===== config.mk =====
export PLATFORM = ihp-sg13g2
export DESIGN_NAME = fifo_write_arbiter
export DESIGN_NICKNAME = d
export VERILOG_FILES = /design/src/rtl/fifo_arb_pkg.sv /design/src/rtl/fifo_rr_pick.sv /design/src/rtl/fifo_write_arbiter.sv
export SDC_FILE = /design/constraint.sdc
export NUM_CORES = 1
export LEC_CHECK = 0
export BUFFER_PORTS_ARGS = -buffer_cell sg13g2_buf_4
export CORE_AREA = 22 22 94 97
export CTS_BUF_LIST = sg13g2_buf_4 sg13g2_buf_8 sg13g2_buf_16
export DETAILED_ROUTE_END_ITERATION = 16
export DIE_AREA = 0 0 116 119
export RECOVER_POWER = 50
export SLEW_MARGIN = 10
export SYNTH_ARGS = -nofsm -noshare
export SYNTH_HDL_FRONTEND = slang
export SYNTH_HIERARCHICAL = 1
export SYNTH_SLANG_ARGS = --single-unit

===== constraint.sdc =====
create_clock -name clk -period 3.2 [get_ports clk]
set_clock_uncertainty 0.2 [all_clocks]
set_input_delay 0.64 -clock clk [delete_from_list [all_inputs] [get_ports clk]]
set_output_delay 0.64 -clock clk [all_outputs]
set_load 0.01 [all_outputs]

===== src/rtl/fifo_arb_pkg.sv =====
// fifo_arb_pkg: shared types for the FIFO write arbiter (data byte type, arbiter state encoding)
package fifo_arb_pkg;
  typedef logic [7:0] byte_t;
  typedef enum logic {IDLE, OWN} arb_state_e;
endpackage


===== src/rtl/fifo_rr_pick.sv =====
// fifo_rr_pick: combinational round-robin pick; ports req_valid/rr_ptr in, any/idx out (first valid index at or after rr_ptr, wrapping)
module fifo_rr_pick #(
  parameter int N = 4,
  localparam int IW = $clog2(N)
) (
  input  logic [N-1:0]  req_valid,
  input  logic [IW-1:0] rr_ptr,
  output logic          any,
  output logic [IW-1:0] idx
);
  always_comb begin
    any = |req_valid;
    idx = '0;
    for (int k = N - 1; k >= 0; k--) begin
      if (req_valid[(int'(rr_ptr) + k) % N]) idx = IW'((int'(rr_ptr) + k) % N);
    end
  end
endmodule


===== src/rtl/fifo_write_arbiter.sv =====
// fifo_write_arbiter: round-robin burst arbiter sharing one FIFO write port; ports clk/rst, req_valid/req_data/req_ready per producer, fifo_read tap in, fifo_write_ctrl/fifo_write_data to FIFO, grant_valid/grant_id/level status out
import fifo_arb_pkg::*;
module fifo_write_arbiter #(
  parameter int NUM_REQ = 4,
  parameter int ENTRIES = 4,
  parameter int BURST = 2,
  localparam int IW = $clog2(NUM_REQ),
  localparam int LW = $clog2(ENTRIES) + 1,
  localparam int BW = (BURST > 1) ? $clog2(BURST) : 1
) (
  input  logic                 clk,
  input  logic                 rst,
  input  logic [NUM_REQ-1:0]   req_valid,
  input  logic [NUM_REQ*8-1:0] req_data,
  output logic [NUM_REQ-1:0]   req_ready,
  input  logic                 fifo_read,
  output logic                 fifo_write_ctrl,
  output logic [7:0]           fifo_write_data,
  output logic                 grant_valid,
  output logic [IW-1:0]        grant_id,
  output logic [LW-1:0]        level
);
  arb_state_e state_q, state_d;
  logic [IW-1:0] owner_q, owner_d, ptr_q, ptr_d, owner_inc, pick_ptr, pick_idx;
  logic [BW-1:0] beat_q, beat_d;
  logic [LW-1:0] level_q, level_d;
  logic own, space, wr, rd, rel, pick_any, take;
  byte_t owner_data;
  fifo_rr_pick #(.N(NUM_REQ)) u_pick (
    .req_valid(req_valid),
    .rr_ptr(pick_ptr),
    .any(pick_any),
    .idx(pick_idx)
  );
  assign own = state_q == OWN;
  assign space = level_q != LW'(ENTRIES);
  assign owner_data = req_data[int'(owner_q) * 8 +: 8];
  assign owner_inc = (owner_q == IW'(NUM_REQ - 1)) ? '0 : owner_q + IW'(1);
  assign wr = own & req_valid[owner_q] & space;
  assign rd = fifo_read & (level_q != '0);
  // a dropped valid releases immediately; otherwise release on the last beat of the burst
  assign rel = own & (~req_valid[owner_q] | (wr & (beat_q == BW'(BURST - 1))));
  // on release the pick already sees the advanced pointer, so handoff has no bubble
  assign pick_ptr = rel ? owner_inc : ptr_q;
  assign take = (~own | rel) & pick_any;
  assign req_ready = (own & space) ? NUM_REQ'(1) << owner_q : '0;
  assign fifo_write_ctrl = wr;
  assign fifo_write_data = wr ? owner_data : '0;
  assign grant_valid = own;
  assign grant_id = owner_q;
  assign level = level_q;
  always_comb begin
    state_d = ((own & ~rel) | take) ? OWN : IDLE;
    owner_d = take ? pick_idx : owner_q;
    beat_d = (~own | rel) ? '0 : wr ? beat_q + BW'(1) : beat_q;
    ptr_d = rel ? owner_inc : ptr_q;
    level_d = level_q + LW'(wr) - LW'(rd);
  end
  always_ff @(posedge clk) begin
    if (rst) begin
      state_q <= IDLE;
      owner_q <= '0;
      beat_q <= '0;
      ptr_q <= '0;
      level_q <= '0;
    end else begin
      state_q <= state_d;
      owner_q <= owner_d;
      beat_q <= beat_d;
      ptr_q <= ptr_d;
      level_q <= level_d;
    end
  end
endmodule


Word-level counts from Yosys, hierarchy flattened
Cells that the tools add are included.
{ "totals": {"reg_bits": 9, "latchBits": 0, "ramBits": 0, "mem_bits_ro": 0, "inputBits": 39, "out_inout_bits": 19, "memories": 0} }
{ "classes": {"n_addsub": 7, "n_mul": 0, "n_div": 0, "order_cmp": 5, "eq_ne": 2, "shifts": 2, "muxes": 22, "n_bitwise": 17, "n_reduce_logical": 6} }
{ "op_table": {"columns": ["operator", "count"], "rows": [
  ["$shiftx A32 B6 Y8", 1],
  ["$lt A3 B4 Y1 const B", 3],
  ["$mux W2", 6],
  ["$bmux W1 S2", 5],
  ["$mux W1", 9],
  ["$and A1 B1 Y1", 8],
  ["$mux W8", 1],
  ["$reduce_or A2 Y1", 4],
  ["$lt A2 B3 Y1 const B", 2],
  ["$add A2 B1 Y2 const B", 2],
  ["$add A2 B2 Y2 const B", 2],
  ["$mux W4", 1],
  ["$reduce_or A4 Y1", 1],
  ["$shl A1 B2 Y4 const A", 1],
  ["$add A3 B1 Y3", 1],
  ["$and A1 B1 Y1 const A", 3],
  ["$ne A3 B3 Y1 const B", 1],
  ["$not A1 Y1", 3],
  ["$or A1 B1 Y1", 3],
  ["$reduce_bool A3 Y1", 1],
  ["$sub A3 B1 Y3", 1],
  ["$eq A2 B2 Y1 const B", 1],
  ["$add A1 B1 Y1 const B", 1]
]} }

Logic depth before layout (Yosys ltp)
Gate-level depths: netlist of the first run.
{ "depth": {"ltp_word": 18, "depth_mapped": 9, "mapped_depth_nobuf": 9} }

By module
Netlist of the first run, hierarchy kept.
{ "modules_own_cells": {"columns": ["module", "instances", "cells_each", "area_per_inst_um2", "seq_area_each_um2"], "rows": [
  ["fifo_write_arbiter", 1, 98, 1622.0, 440.9],
  ["fifo_rr_pick", 1, 14, 132.5, 0.0]
]} }

Worst setup path after synthesis of the first run
Ideal clock, no wire load.
{ "synth_path": {"path_type": "input-to-reg", "from": "in req_valid[3]", "to": "reg owner_q[1] (netlist: grant_id[1])", "setup_time_ns": 0.118, "arrival_time_ns": 1.615, "required_time_ns": 2.882, "slack_ns": 1.267, "cell_stages": 8, "n_path_buf": 0, "path_cell_list": "mux4_1 -> a21oi_2 -> mux2_1 -> a21oi_1 -> o21ai_1 -> a21oi_1 -> nor2b_1 -> mux2_1"} }
{ "synth_via": {"elab_chain_cells": 16, "word_cells_on_any_way": 30, "classes_between": "add/sub: 3; mux: 18; bitwise: 8; reduce/logical: 1"} }
{ "synth_rtl": {"columns": ["item", "line_no", "text"], "rows": [
  ["start: declaration", "fifo_write_arbiter.sv:13", "input logic [NUM_REQ-1:0] req_valid,"],
  ["$bmux W1 S2 *", "fifo_write_arbiter.sv:39, fifo_write_arbiter.sv:42", null],
  ["$mux W1 (implied by the code) *", "fifo_write_arbiter.sv:39, fifo_write_arbiter.sv:42", null],
  ["$and A1 B1 Y1 (2 in a row)", "fifo_write_arbiter.sv:39", "assign wr = own & req_valid[owner_q] & space;"],
  ["$and A1 B1 Y1", "fifo_write_arbiter.sv:42", "assign rel = own & (~req_valid[owner_q] | (wr & (beat_q == BW'(BURST - 1))));"],
  ["$or A1 B1 Y1 *", "fifo_write_arbiter.sv:42", null],
  ["$and A1 B1 Y1 *", "fifo_write_arbiter.sv:42", null],
  ["$mux W2 *", null, null],
  ["net pick_ptr[1]", "fifo_write_arbiter.sv:24", "logic [IW-1:0] owner_q, owner_d, ptr_q, ptr_d, owner_inc, pick_ptr, pick_idx;"],
  ["$add A2 B2 Y2", "fifo_rr_pick.sv:15", "if (req_valid[(int'(rr_ptr) + k) % N]) idx = IW'((int'(rr_ptr) + k) % N);"],
  ["$bmux W1 S2", "fifo_rr_pick.sv:15", null],
  ["$mux W1 (implied by the code) (2 in a row)", "fifo_rr_pick.sv:15", null],
  ["$mux W2 (3 in a row)", "fifo_rr_pick.sv:15", null],
  ["$mux W2 *", "fifo_rr_pick.sv:15", null],
  ["net pick_idx[1]", "fifo_write_arbiter.sv:24", null],
  ["end signal: assignment", "fifo_write_arbiter.sv:68", "owner_q <= owner_d;"],
  ["end: declaration", "fifo_write_arbiter.sv:24", null]
]} }
The timed path passes the listed nets; every way through them passes the cells marked *. The select of a mux whose other input is x is not followed.
A chain may end at the register's enable or synchronous reset.

Final worst setup path of the first run
{ "layout_path": {"from": "in req_valid[0]", "to": "out fifo_write_data[7]"} }
{ "layout_via": {"elab_chain_cells": 5} }
{ "layout_rtl": {"columns": ["item", "line_no", "text"], "rows": [
  ["$bmux W1 S2", "fifo_write_arbiter.sv:39", null],
  ["$mux W1 (implied by the code)", "fifo_write_arbiter.sv:39", null],
  ["$and A1 B1 Y1 (2 in a row)", "fifo_write_arbiter.sv:39", null],
  ["$mux W8", "fifo_write_arbiter.sv:48", "assign fifo_write_data = wr ? owner_data : '0;"],
  ["end: declaration", "fifo_write_arbiter.sv:18", "output logic [7:0] fifo_write_data,"]
]} }
Every way passes these cells. The select of a mux whose other input is x is not followed.

==> metrics.md, run 1 <==
| Metric | Value |
|---|---|
| CTS tree | built |
| P_sw | 106 uW |
| Post-CTS Hold Buffers | 0 |
| Largest family of logic cells by synthesized area | multiplexers |
| Clock share of power | 15.3% |
| Layout Nets | between 200 and 250 |
| Compound-cell area share of the yosys netlist | 11.1% |
| Inserted Clock Buffers | 3 |
| PwrDens | 160 nW/um^2 |
| Max-fanout violation count | 0 |
| Die Span X | 116 um |
| Mux cell area share after synthesis | 27.8% |
| CP startpoint | req_valid[0] |
| # setup viols final | 0 |
| Root Buffer | buf_4 |
| Final Critical Period | 2.29 ns |
| Final Hold Fails | 0 |
| Postcts setup bufs | 0 |
| Slew Viols, Final | 0 |
| Vias | 1056 |
| Clock transition at path regs | 0.04 ns |
| Inserted Diodes | 0 |
| Simple-Gate Fraction of Synth Area | 26.4% |
| First DRT Iteration DRCs | 87 |
| Relative slew slack | 88.8% |
| IO Port Bufs | 57 |
| H-Tree Level Count | 1 |
| Leak | 175 nW |
| Routability congestion estimate | 0.636 |
| Worst path required time | 2.36 ns |
| Combinational power share | roughly 43% |
| Post-synthesis xor/xnor area fraction | less than 1% |
| Sequential fraction of the synthesis area | 25.1% |
| Crit Reg-Reg Endpoint | grant_id[1] |
| I/O pin cnt | 58 |
| Effective utilization at floorplan | 34.2% |
| Largest net degree at the start of global routing | 9 |
| Crit end category | output port |
| Vias in the first global route | roughly 1100 |
| Int Pwr | 311 uW |
| First-pass GRT wire length | 7.91 mm |
| FMAX | 436 MHz |
| Hold_sp | ptr_q[0] |
| Area Overhead vs Synth | 48.2% |
| Worst Hold Depth | 2 |
| Mapped cell area | roughly 1800 um^2 |
| Type of the worst setup path | in -> out |
| Crit path launch type | input port |
| TNS Setup | 0 ns |
| WL/cell | 28.3 um |
| Status | completed |
| GR Util All Layers | 5.29% |
| Switching share of power | 25.4% |
| Site row count | 19 |
| Post-CTS sizing | 0 |
| Clk buf depth | 2 |
| Top_reg_cell synth | dfrbpq_1 |
| DR DRC count | 0 |
| Critical R2R Launch | grant_id[1] |
| Post-detailed-route count of antenna-violating nets | 0 |
| PnR Total Power | 417 uW |
| Via/cell ratio | 5.80 |
| Latest clock arrival within the worst-skew pair | 0.17 ns |
| Synth Area per Inst | 15.7 um^2 |
| Slew @ Worst Pin | between 0.2 and 0.3 ns |
| Initial antenna violation count | 0 |
| Worst reg2reg path depth | 8 |
| Syn Inst Count | about 110 |
| Critical Path AT | roughly 1.5 ns |
| Yosys synthesis warning count | 4 |
| Share of layout cells above drive strength 1 | between 20% and 30% |
| Core area | 5140 um^2 |
| Hold Path End | ptr_q[0] |
| First-pass detailed-route iteration total | 4 |
| Max-Cap Viols | 0 |
| Sequential power share | 41.4% |
| Routed WL | 5.15 mm |
| Clock sink count | 9 |
| N_taps | 0 |
| RSZ-0062 raised after global routing | no |
| GR Overflow Total | 0 |
| HP Class | reg -> reg |
| Crit-path max FO | 8 |
| Synth cell types | 29 |
| Peak VDD IR | 0.00195 V |
| Dpl hpwl | approximately 4.7 mm |
| Reg-to-reg slack, setup | around 1.3 ns |
| Die height | 119 um |
| #FFs+latches synth | 9 |
| Die Area | 13800 um^2 |
| Fin crit share | a little under three quarters |
## synth_stat cells (all sizes together) (3+ instances only)
cell | number | area, um^2
nor2 | 6 | 43.5
inv | 11 | 59.9
nor2b | 16 | 145
buf | 6 | 87.1
nor3 | 6 | 54.4
mux4 | 9 | 343
nand2b | 5 | 45.4
a21oi | 9 | 87.1
mux2 | 8 | 145
and2 | 3 | 27.2
dfrbpq | 9 | 441
o21ai | 6 | 54.4
nand2 | 3 | 25.4
## layout by cell type (no fill, tap or decap)
cell type,count
and3_1,2
nor4_1,2
or4_1,1
mux4_1,9
a22oi_1,1
buf_4,52
inv_1,12
nand2_1,2
nand2_2,1
a21oi_1,9
xor2_1,1
a221oi_1,2
o21ai_1,6
dfrbpq_1,9
nor2_1,6
dlygate4sd2_1,3
nor2b_1,16
nand2b_1,5
a21o_1,1
or4_2,1
buf_1,12
nand3_1,2
tiehi,9
and2_1,3
mux2_1,8
and4_1,1
nor3_1,6
## worst max path at each step
stage | slack [ns] | endpoint
global placement | 1.00 | fifo_write_data[6]
floorplan | 1.27 | grant_id[1]
detailed placement | 0.95 | fifo_write_data[7]
global route | 0.81 | fifo_write_data[4]
CTS | 0.89 | fifo_write_data[4]
finish | 0.91 | fifo_write_data[7]
## layer usage
metal   wire [um]  track usage [%]  share of wire (%)  vias to the layer above
Metal4        102                0                2.0                        0
Metal5          0                0                  0                        -
Metal1          -                -                  -                      548
Metal3       2800             9.64                 54                       20
Metal2       2250             11.8                 44                      488
## logic make-up (layout without fill, tap and decap cells)
family | after synthesis | count (layout)
mux | 17 | 17
buf+inv | 17 | 79
flops | 9 | 9
compound gates | 19 | 19
simple gates | 48 | 48
other cells | 1 | 9
xor+xnor | 1 | 1
## sequential cells by signal (all words and copies together) (netlist names)
register,cells
level,3
ptr_q,2
beat_q,1
grant_valid,1
grant_id,2
## power groups by stage
stage	sequential [mW]	clock, mW	combinational (mW)
finish	0.172	0.0640	0.181
global route	0.174	0.0703	0.193
CTS	0.173	0.0669	0.185
detailed placement	0.175	0	0.185
global placement	0.175	0	0.180
floorplan	0.172	0	0.119
## metrics by stage
| step | cell area, um^2 | hold slack, ns | worst slack [ns] | utilization (%) | instances |
|---|---|---|---|---|---|
| after global routing | 2600 | 0.207 | 0.812 | 50.6 | 182 |
| final | 2600 | 0.189 | 0.906 | 50.6 | 182 |
| after CTS | 2650 | 0.194 | 0.889 | 51.6 | 182 |
| after global placement | 2600 | 0.178 | 1.00 | 50.7 | 178 |
| after detailed placement | 2600 | 0.182 | 0.950 | 50.7 | 178 |
| after floorplan | 1810 | 0.152 | 1.27 | - | 120 |
## layout make-up
| class | instances | area (um^2) |
|---|---|---|
| fill | 315 | 2540 |
| multi-input combinational | 85 | 1140 |
| timing repair buffer | 64 | 842 |
| sequential | 9 | 441 |
| tie | 9 | 65.3 |
| inverter | 11 | 59.9 |
| clock buffer | 3 | 43.5 |
| clock inverter | 1 | 5.44 |
## critical path: stages
cell and delay (ns):
buf_1 0.11, mux4_1 0.27, nand2_2 0.08, buf_1 0.14, nor2b_1 0.09, buf_4 0.12
Note: power is estimated with default switching activity, not from simulation.
==> run 2: changes to the inputs <==
--- a/config.mk
+++ b/config.mk
@@ -5,11 +5,12 @@
 export SDC_FILE = /design/constraint.sdc
 export NUM_CORES = 1
 export LEC_CHECK = 0
+export ABC_AREA = 1
 export BUFFER_PORTS_ARGS = -buffer_cell sg13g2_buf_4
-export CORE_AREA = 22 22 94 97
+export CORE_AREA = 22 22 96 99
 export CTS_BUF_LIST = sg13g2_buf_4 sg13g2_buf_8 sg13g2_buf_16
 export DETAILED_ROUTE_END_ITERATION = 16
-export DIE_AREA = 0 0 116 119
+export DIE_AREA = 0 0 118 121
 export RECOVER_POWER = 50
 export SLEW_MARGIN = 10
 export SYNTH_ARGS = -nofsm -noshare
==> constraint.sdc (replaced) <==
create_clock -name clk -period 1.85 [get_ports clk]
set_clock_uncertainty 0.2 [all_clocks]
set_input_delay 0.37 -clock clk [delete_from_list [all_inputs] [get_ports clk]]
set_output_delay 0.37 -clock clk [all_outputs]
set_load 0.01 [all_outputs]
==> metrics.md, run 2 <==
| Metric | Value |
|---|---|
| Slew Viols, Final | 0 (unchanged) |
| Top_reg_cell synth | dfrbpq_1 (unchanged) |
| Yosys synthesis warning count | 4 (unchanged) |
| Final Non-Filler Cells | 264 (was 182) |
| Placed Cells | 257 (was 178) |
| Inserted Clock Buffers | 3 (unchanged) |
| RSZ-0062 raised after global routing | yes (was no) |
| Fill count | 378 (was 315) |
| Combinational power share | 64.7% (was 43.3%) |
| First-pass GRT wire length | 8.51 mm (was 7.91 mm) |
| Most frequent cells in the layout | buf_4 (57), buf_1 (31), nand2_2 (23), inv_1 (23), nand2_1 (21) (was buf_4 (52), nor2b_1 (16), inv_1 (12), buf_1 (12)) |
| Crit path launch type | input port (unchanged) |
| Latest clock arrival within the worst-skew pair | 0.17 ns (about the same) |
| Root Buffer | buf_4 (unchanged) |
| Sequential power share | 26.7% (was 41.4%) |
| Sequential fraction of the synthesis area | 23.7% (was 25.1%) |
| Post-layout util | 54.0% (was 50.6%) |
| #FFs+latches synth | 9 (unchanged) |
| Simple-Gate Fraction of Synth Area | 42.3% (was 26.4%) |
| Commonest non-fill, non-tap cell in the layout | buf_4 (unchanged) |
| Clock share of power | 8.7% (was 15.3%) |
| Syn Inst Count | 166 (was 112) |
| Die height | 121 um (was 119 um) |
| Largest family of logic cells by synthesized area | simple AND/OR/NAND/NOR gates (was multiplexers) |
| Routed WL | 5.47 mm (was 5.15 mm) |
| Worst path max stage delay | 0.10 ns (was 0.27 ns) |
| Compound-cell area share of the yosys netlist | 17.6% (was 11.1%) |
| Layout Nets | 304 (was 222) |
| Clock sink count | 9 (unchanged) |
| Max-Cap Viols | 0 (unchanged) |
| Mux cell area share after synthesis | 0% (was 27.8%) |
| Max-fanout violation count | 0 (unchanged) |
| Die Span X | 118 um (was 116 um) |
| Synth cell count leaders | nand2_1 (31), inv_1 (25), a22oi_1 (16), nor2_1 (16), a21oi_1 (14) (was nor2b_1 (16), inv_1 (11), dfrbpq_1 (9), mux4_1 (9)) |
| CP cell instances | buf_4 > nand3_1 > inv_1 > nor2_2 > nand2_2 > nand2_2 > nand2_2 > nand2_2 > nand2_2 > buf_8 > inv_8 > nand2_1 > nand2_2 > nor2_2 > nor2_2 > nand2_2 > nand3_1 > nand2_2 > inv_2 > nand3_1 > nand2_1 > nor2_1 (was buf_1 > mux4_1 > nand2_2 > buf_1 > nor2b_1 > buf_4) |
| Switching share of power | 40.2% (was 25.4%) |
| Vias in the first global route | 1343 (was 1104) |
| Flip-flop count of the largest register after layout | 3 (unchanged) |
| Dpl hpwl | 4.82 mm (was 4.66 mm) |
| First-pass detailed-route iteration total | 4 (unchanged) |
| Slew @ Worst Pin | 0.217 ns (was 0.282 ns) |
| Leak | 175 nW (about the same) |
| Area Overhead vs Synth | 62.1% (was 48.2%) |
| Mapped cell area | 1860 um^2 (was 1750 um^2) |
| Initial antenna violation count | 0 (unchanged) |
| First DRT Iteration DRCs | 48 (was 87) |
| Post-detailed-route count of antenna-violating nets | 0 (unchanged) |
| HP Class | reg -> reg (unchanged) |
| Most frequent cell after synthesis | nand2_1 (was nor2b_1) |
| GR Util All Layers | 5.34% (was 5.29%) |
| IO Port Bufs | 57 (unchanged) |
| Int Pwr | 756 uW (was 311 uW) |
| WL/cell | 20.7 um (was 28.3 um) |
| Type of the worst setup path | in -> reg (was in -> out) |
| # setup viols final | 0 (unchanged) |
| H-Tree Level Count | 1 (unchanged) |
| Crit-path max FO | 8 (unchanged) |
| Die Area | 14300 um^2 (was 13800 um^2) |
| Synth area leader | dfrbpq_1 (unchanged) |
| Routability congestion estimate | 0.628 (was 0.636) |
| Worst path required time | 1.70 ns (was 2.36 ns) |
| Most area-consuming cells after synthesis | dfrbpq_1 (24%), nand2_1 (12%), a22oi_1 (9.3%), nand2_2 (7.6%), inv_1 (7.3%) (was dfrbpq_1 (25%), mux4_1 (20%), mux2_1 (8.3%), nor2b_1 (8.3%), a21oi_1 (4.1%)) |
| Final Hold Fails | 0 (unchanged) |
| I/O pin cnt | 58 (unchanged) |
| Crit end category | register (was output port) |
| Share of layout cells above drive strength 1 | 39.0% (was 29.7%) |
| GR Overflow Total | 0 (unchanged) |
| Vias | 1327 (was 1056) |
| Core area | 5590 um^2 (was 5140 um^2) |
| Fin crit share | 94.3% |
| Effective utilization at floorplan | 33.3% (was 34.2%) |
| Status | completed (unchanged) |
| Post-synth top area share | 23.7% (was 25.1%) |
| N_taps | 0 (unchanged) |
| PwrDens | 419 nW/um^2 (was 160 nW/um^2) |
| TNS Setup | 0 ns (unchanged) |
| Via/cell ratio | 5.03 (was 5.80) |
| Synth cell types | 24 (was 29) |
| Peak VDD IR | 0.00375 V (was 0.00195 V) |
| Clock transition at path regs | 0.04 ns (about the same) |
| Site row count | 20 (was 19) |
| Inserted Diodes | 0 (unchanged) |
| Largest net degree at the start of global routing | 9 (unchanged) |
| FMAX | 574 MHz |
| Post-synthesis xor/xnor area fraction | 2.34% (was 0.827%) |
| P_sw | 507 uW (was 106 uW) |
| Reg area | 445 um^2 (was 441 um^2) |
| Critical Path AT | 1.59 ns (was 1.45 ns) |
| Most used cell, CP | nand2_2 (was buf_1) |
| DR DRC count | 0 (unchanged) |
| CTS tree | built (unchanged) |
| Synth Area per Inst | 11.2 um^2 (was 15.7 um^2) |
| Slowest-stage cell, CP | nand3_1 (was mux4_1) |
| Final Critical Period | 1.74 ns |
| Clk buf depth | 2 (unchanged) |
| Relative slew slack | 91.3% (was 88.8%) |
| Multi-input logic area | 1220 um^2 (was 1140 um^2) |
[run 2: cell types whose count changed after synthesis, sizes merged, moves of 5 or more]
cell / previous run / this run
nor2b: 16 / 7
inv: 11 / 27
a22oi: 1 / 16
nand2: 3 / 44
nand3: 2 / 9
a21oi: 9 / 14
mux4: 9 / 0
nor2: 6 / 21
mux2: 8 / 0
[run 2: cell type report]
cell class              instances  area share, %
multi-input cells             126           40.5
clock buffers                   3           1.44
repair buffers                 89           35.5
inverters                      27           5.53
clock inverters                 1          0.180
tie cells                       9           2.16
flip-flops and latches          9           14.7
[run 2: routing by layer]
layer | share of wire [%] | wire length (um) | global-route usage [%] | vias to the layer above
Metal1 | - | - | - | 733
Metal2 | 51 | 2810 | 13.2 | 590
Metal3 | 49 | 2650 | 8.75 | 4
Metal4 | 0.15 | 8 | 0 | 0
Metal5 | 0 | 0 | 0 | -
[run 2: logic make-up (layout without fill, tap and decap cells)]
logic type / after synthesis / in the layout
simple gates: 90 / 90
compound gates: 33 / 33
buf+inv: 30 / 120
flops: 9 / 9
xor+xnor: 3 / 3
other cells: 1 / 9
[run 2: power groups by stage]
stage                     combinational [mW]  sequential [mW]  clock, mW
after floorplan                        0.526            0.328          0
after global placement                 0.772            0.333          0
after detailed placement               0.777            0.333          0
after CTS                              0.780            0.331      0.110
after global routing                   0.916            0.339      0.118
final                                  0.817            0.337      0.110
[run 2: path summary, 6_finish.rpt]
kind / start / end / slack (ns) / depth (start not counted)
setup / recovery: req_valid[2] / grant_id[0] / 0.11 / 22
hold / removal: beat_q / beat_q / 0.13 / 2
setup reg to reg: grant_id[0] / grant_id[0] / 0.11 / 20
hold reg to reg: beat_q / beat_q / 0.13 / 2
[run 2: critical path, delay by kind of cell]
family,cells,cell delay (ns)
buffers and inverters,5,0.28
and+or+nand+nor,17,0.97
[run 2: stage by stage]
step                      area [um^2]  power, mW  hold slack, ns  worst slack [ns]
final                            3020       1.26           0.132             0.106
after global routing             3020       1.37           0.163           -0.0559
after CTS                        2930       1.22           0.140           0.00293
after detailed placement         2880       1.11           0.122            -0.142
after global placement           2880       1.11           0.119           -0.0914
after floorplan                  1920      0.854          0.0743            0.0285
[run 2: what timing repair did]
item                       in CTS  in global routing
gates resized for setup         1                 20
pin swaps                       0                  8
setup buffers                   0                  3
setup endpoints to repair       1                  5
hold buffers                    0                  0
==> run 3: changes to the inputs <==
==> constraint.sdc (replaced) <==
create_clock -name clk -period 1.42 [get_ports clk]
set_clock_uncertainty 0.2 [all_clocks]
set_input_delay 0.284 -clock clk [delete_from_list [all_inputs] [get_ports clk]]
set_output_delay 0.284 -clock clk [all_outputs]
set_load 0.01 [all_outputs]
==> metrics.md, run 3 (same netlist as run 2, synthesis figures left out) <==
| Metric | Value |
|---|---|
| Post-CTS Hold Buffers | 0 (unchanged) |
| Clock transition at path regs | 0.04 ns (about the same) |
| Vias | 1432 (was 1327) |
| Core area | 5590 um^2 (unchanged) |
| CP startpoint | grant_id[0] (was req_valid[2]) |
| WL/cell | 21.6 um (was 20.7 um) |
| Post-detailed-route count of antenna-violating nets | 0 (unchanged) |
| Vias in the first global route | 1523 (was 1343) |
| Routed WL | 6.21 mm (was 5.47 mm) |
| Latest clock arrival within the worst-skew pair | 0.16 ns (was 0.17 ns) |
| Largest net degree at the start of global routing | 9 (unchanged) |
| Area Overhead vs Synth | 81.2% (was 62.1%) |
| Post-layout util | 60.4% (was 54.0%) |
| HP Class | in -> reg (was reg -> reg) |
| Layout Nets | 327 (was 304) |
| I/O pin cnt | 58 (unchanged) |
| CTS tree | built (unchanged) |
| Leak | 161 nW (was 175 nW) |
| PwrDens | 567 nW/um^2 (was 419 nW/um^2) |
| Dpl hpwl | 4.81 mm (was 4.82 mm) |
| Max-Cap Viols | 0 (unchanged) |
| Share of layout cells above drive strength 1 | 48.4% (was 39.0%) |
| H-Tree Level Count | 1 (unchanged) |
| Status | complete, but fails checks (was completed) |
| Reg area | 446 um^2 (was 445 um^2) |
| Crit-path max FO | 6 (was 8) |
| Die Span X | 118 um (unchanged) |
| Worst path required time | 1.27 ns (was 1.70 ns) |
| Root Buffer | buf_4 (unchanged) |
| Clock sink count | 9 (unchanged) |
| Site row count | 20 (unchanged) |
| Effective utilization at floorplan | 33.3% (unchanged) |
| Crit Reg-Reg Endpoint | grant_id[0] (unchanged) |
| Final Hold Fails | 0 (unchanged) |
| GR Util All Layers | 6.52% (was 5.34%) |
| Fill count | 344 (was 378) |
| Commonest non-fill, non-tap cell in the layout | buf_4 (unchanged) |
| RSZ-0062 raised after global routing | yes (unchanged) |
| Crit path launch type | register (was input port) |
| Placement Setup Slack | -0.422 ns (was -0.142 ns) |
| Slew @ Worst Pin | 0.206 ns (was 0.217 ns) |
| Critical R2R Launch | grant_id[0] (unchanged) |
| Worst reg2reg path depth | 21 (was 20) |
| Die Area | 14300 um^2 (unchanged) |
| Failing checks | negative setup slack |
| Fin crit share | 127% |
| Multi-input logic area | 1290 um^2 (was 1220 um^2) |
| DR DRC count | 0 (unchanged) |
| Via/cell ratio | 4.99 (was 5.03) |
| IO Port Bufs | 57 (unchanged) |
| First DRT Iteration DRCs | 45 (was 48) |
| GR Overflow Total | 0 (unchanged) |
| Max-fanout violation count | 0 (unchanged) |
| Inserted Diodes | 0 (unchanged) |
| Routability congestion estimate | 0.632 (was 0.628) |
| Most frequent cells in the layout | buf_4 (60), buf_1 (35), nand2_2 (25) (was buf_4 (57), buf_1 (31), nand2_2 (23), inv_1 (23), nand2_1 (21)) |
| First-pass GRT wire length | 10.3 mm (was 8.51 mm) |
| First-pass detailed-route iteration total | 4 (unchanged) |
| Relative slew slack | 91.8% (was 91.3%) |
| Slew Viols, Final | 0 (unchanged) |
| Crit path capture | grant_id[0] (unchanged) |
| Final WS setup | -0.378 ns (was 0.106 ns) |
| Inserted Clock Buffers | 3 (unchanged) |
| Type of the worst setup path | reg -> reg (was in -> reg) |
| Flip-flop count of the largest register after layout | 3 (unchanged) |
| Die height | 121 um (unchanged) |
| # setup viols final | 15 (was 0) |
| Reg-to-reg slack, setup | -0.38 ns (was 0.11 ns) |
| N_taps | 0 (unchanged) |
| Peak VDD IR | 0.0131 V (was 0.00375 V) |
| Clk buf depth | 2 (unchanged) |
| Critical Path AT | 1.64 ns (was 1.59 ns) |
| Initial antenna violation count | 0 (unchanged) |
| Final Critical Period | 1.80 ns |
| Crit end category | register (unchanged) |
| FMAX | 556 MHz |
-- run 3: changes by cell type in the layout (fill, tap and decap cells not counted), moves of 3 or more --
cell / before / now
a21oi_1: 14 / 3
buf_8: 1 / 5
buf_4: 57 / 60
buf_1: 31 / 35
a21oi_2: 0 / 11
buf_2: 1 / 13
-- run 3: what timing repair did --
action / CTS / global route
setup endpoints to repair: 12 / 20
gates resized for setup: 26 / 23
pin swaps: 9 / 12
endpoints found under the hold margin: 0 / 0
setup buffers: 34 / 4
-- run 3: stage by stage --
stage / cell area, um^2 / hold WS, ns / cells / total power, mW / setup TNS, ns
global placement: 3000 / 0.168 / 270 / 1.49 / -1.05
CTS: 3450 / 0.0743 / 308 / 1.90 / -3.22
global route: 3370 / 0.0783 / 287 / 2.08 / -3.77
floorplan: 1950 / 0.0770 / 174 / 1.13 / -0.515
finish: 3370 / 0.0806 / 287 / 1.91 / -2.35
detailed placement: 3000 / 0.161 / 270 / 1.50 / -1.17
-- run 3: power breakdown --
| group | internal, mW | total (mW) | switching [mW] |
|---|---|---|---|
| Combinational | 0.667 | 1.34 | 0.671 |
| Sequential | 0.408 | 0.439 | 0.0318 |
| Clock | 0.0794 | 0.135 | 0.0559 |
-- run 3: how the worst min path moves through the flow --
stage / to / from / cells past startpoint
2_1_floorplan: ptr_q[0] / ptr_q[0] / 2
3_3_place_gp: ptr_q[1] / ptr_q[1] / 3
3_5_place_dp: ptr_q[0] / ptr_q[0] / 3
4_1_cts: ptr_q[1] / rst / 2
5_1_grt: ptr_q[0] / rst / 2
6_report: ptr_q[0] / rst / 2
-- run 3: metal layers --
| metal | GRT usage [%] | wire (um) | share of wire, % |
|---|---|---|---|
| Metal4 | 0.557 | 147 | 2.4 |
| Metal5 | 0 | 0 | 0 |
| Metal3 | 9.03 | 2780 | 45 |
| Metal2 | 17.9 | 3280 | 53 |
-- run 3: final cells by class --
cell class | count | share of cell area, %
tie | 9 | 1.94
sequential | 9 | 13.2
multi-input combinational | 126 | 38.3
inverter | 27 | 5.16
clock buffer | 3 | 1.29
timing repair buffer | 112 | 39.9
clock inverter | 1 | 0.161
-- run 3: critical path: stages (launching register included) --
cell,delay (ns)
dfrbpq_2,0.24
inv_2,0.04
nand3_1,0.05
inv_1,0.05
nor2_2,0.07
nand2_2,0.06
nand2_2,0.05
buf_1,0.08
nand3b_1,0.09
buf_2,0.10
nand2_2,0.05
xor2_1,0.15
nor2_2,0.06
nor2_2,0.06
nand2_2,0.06
nand2_2,0.04
nand2_2,0.04
nand2_2,0.03
inv_1,0.03
nand3_1,0.04
nand2_1,0.06
nor2_1,0.05
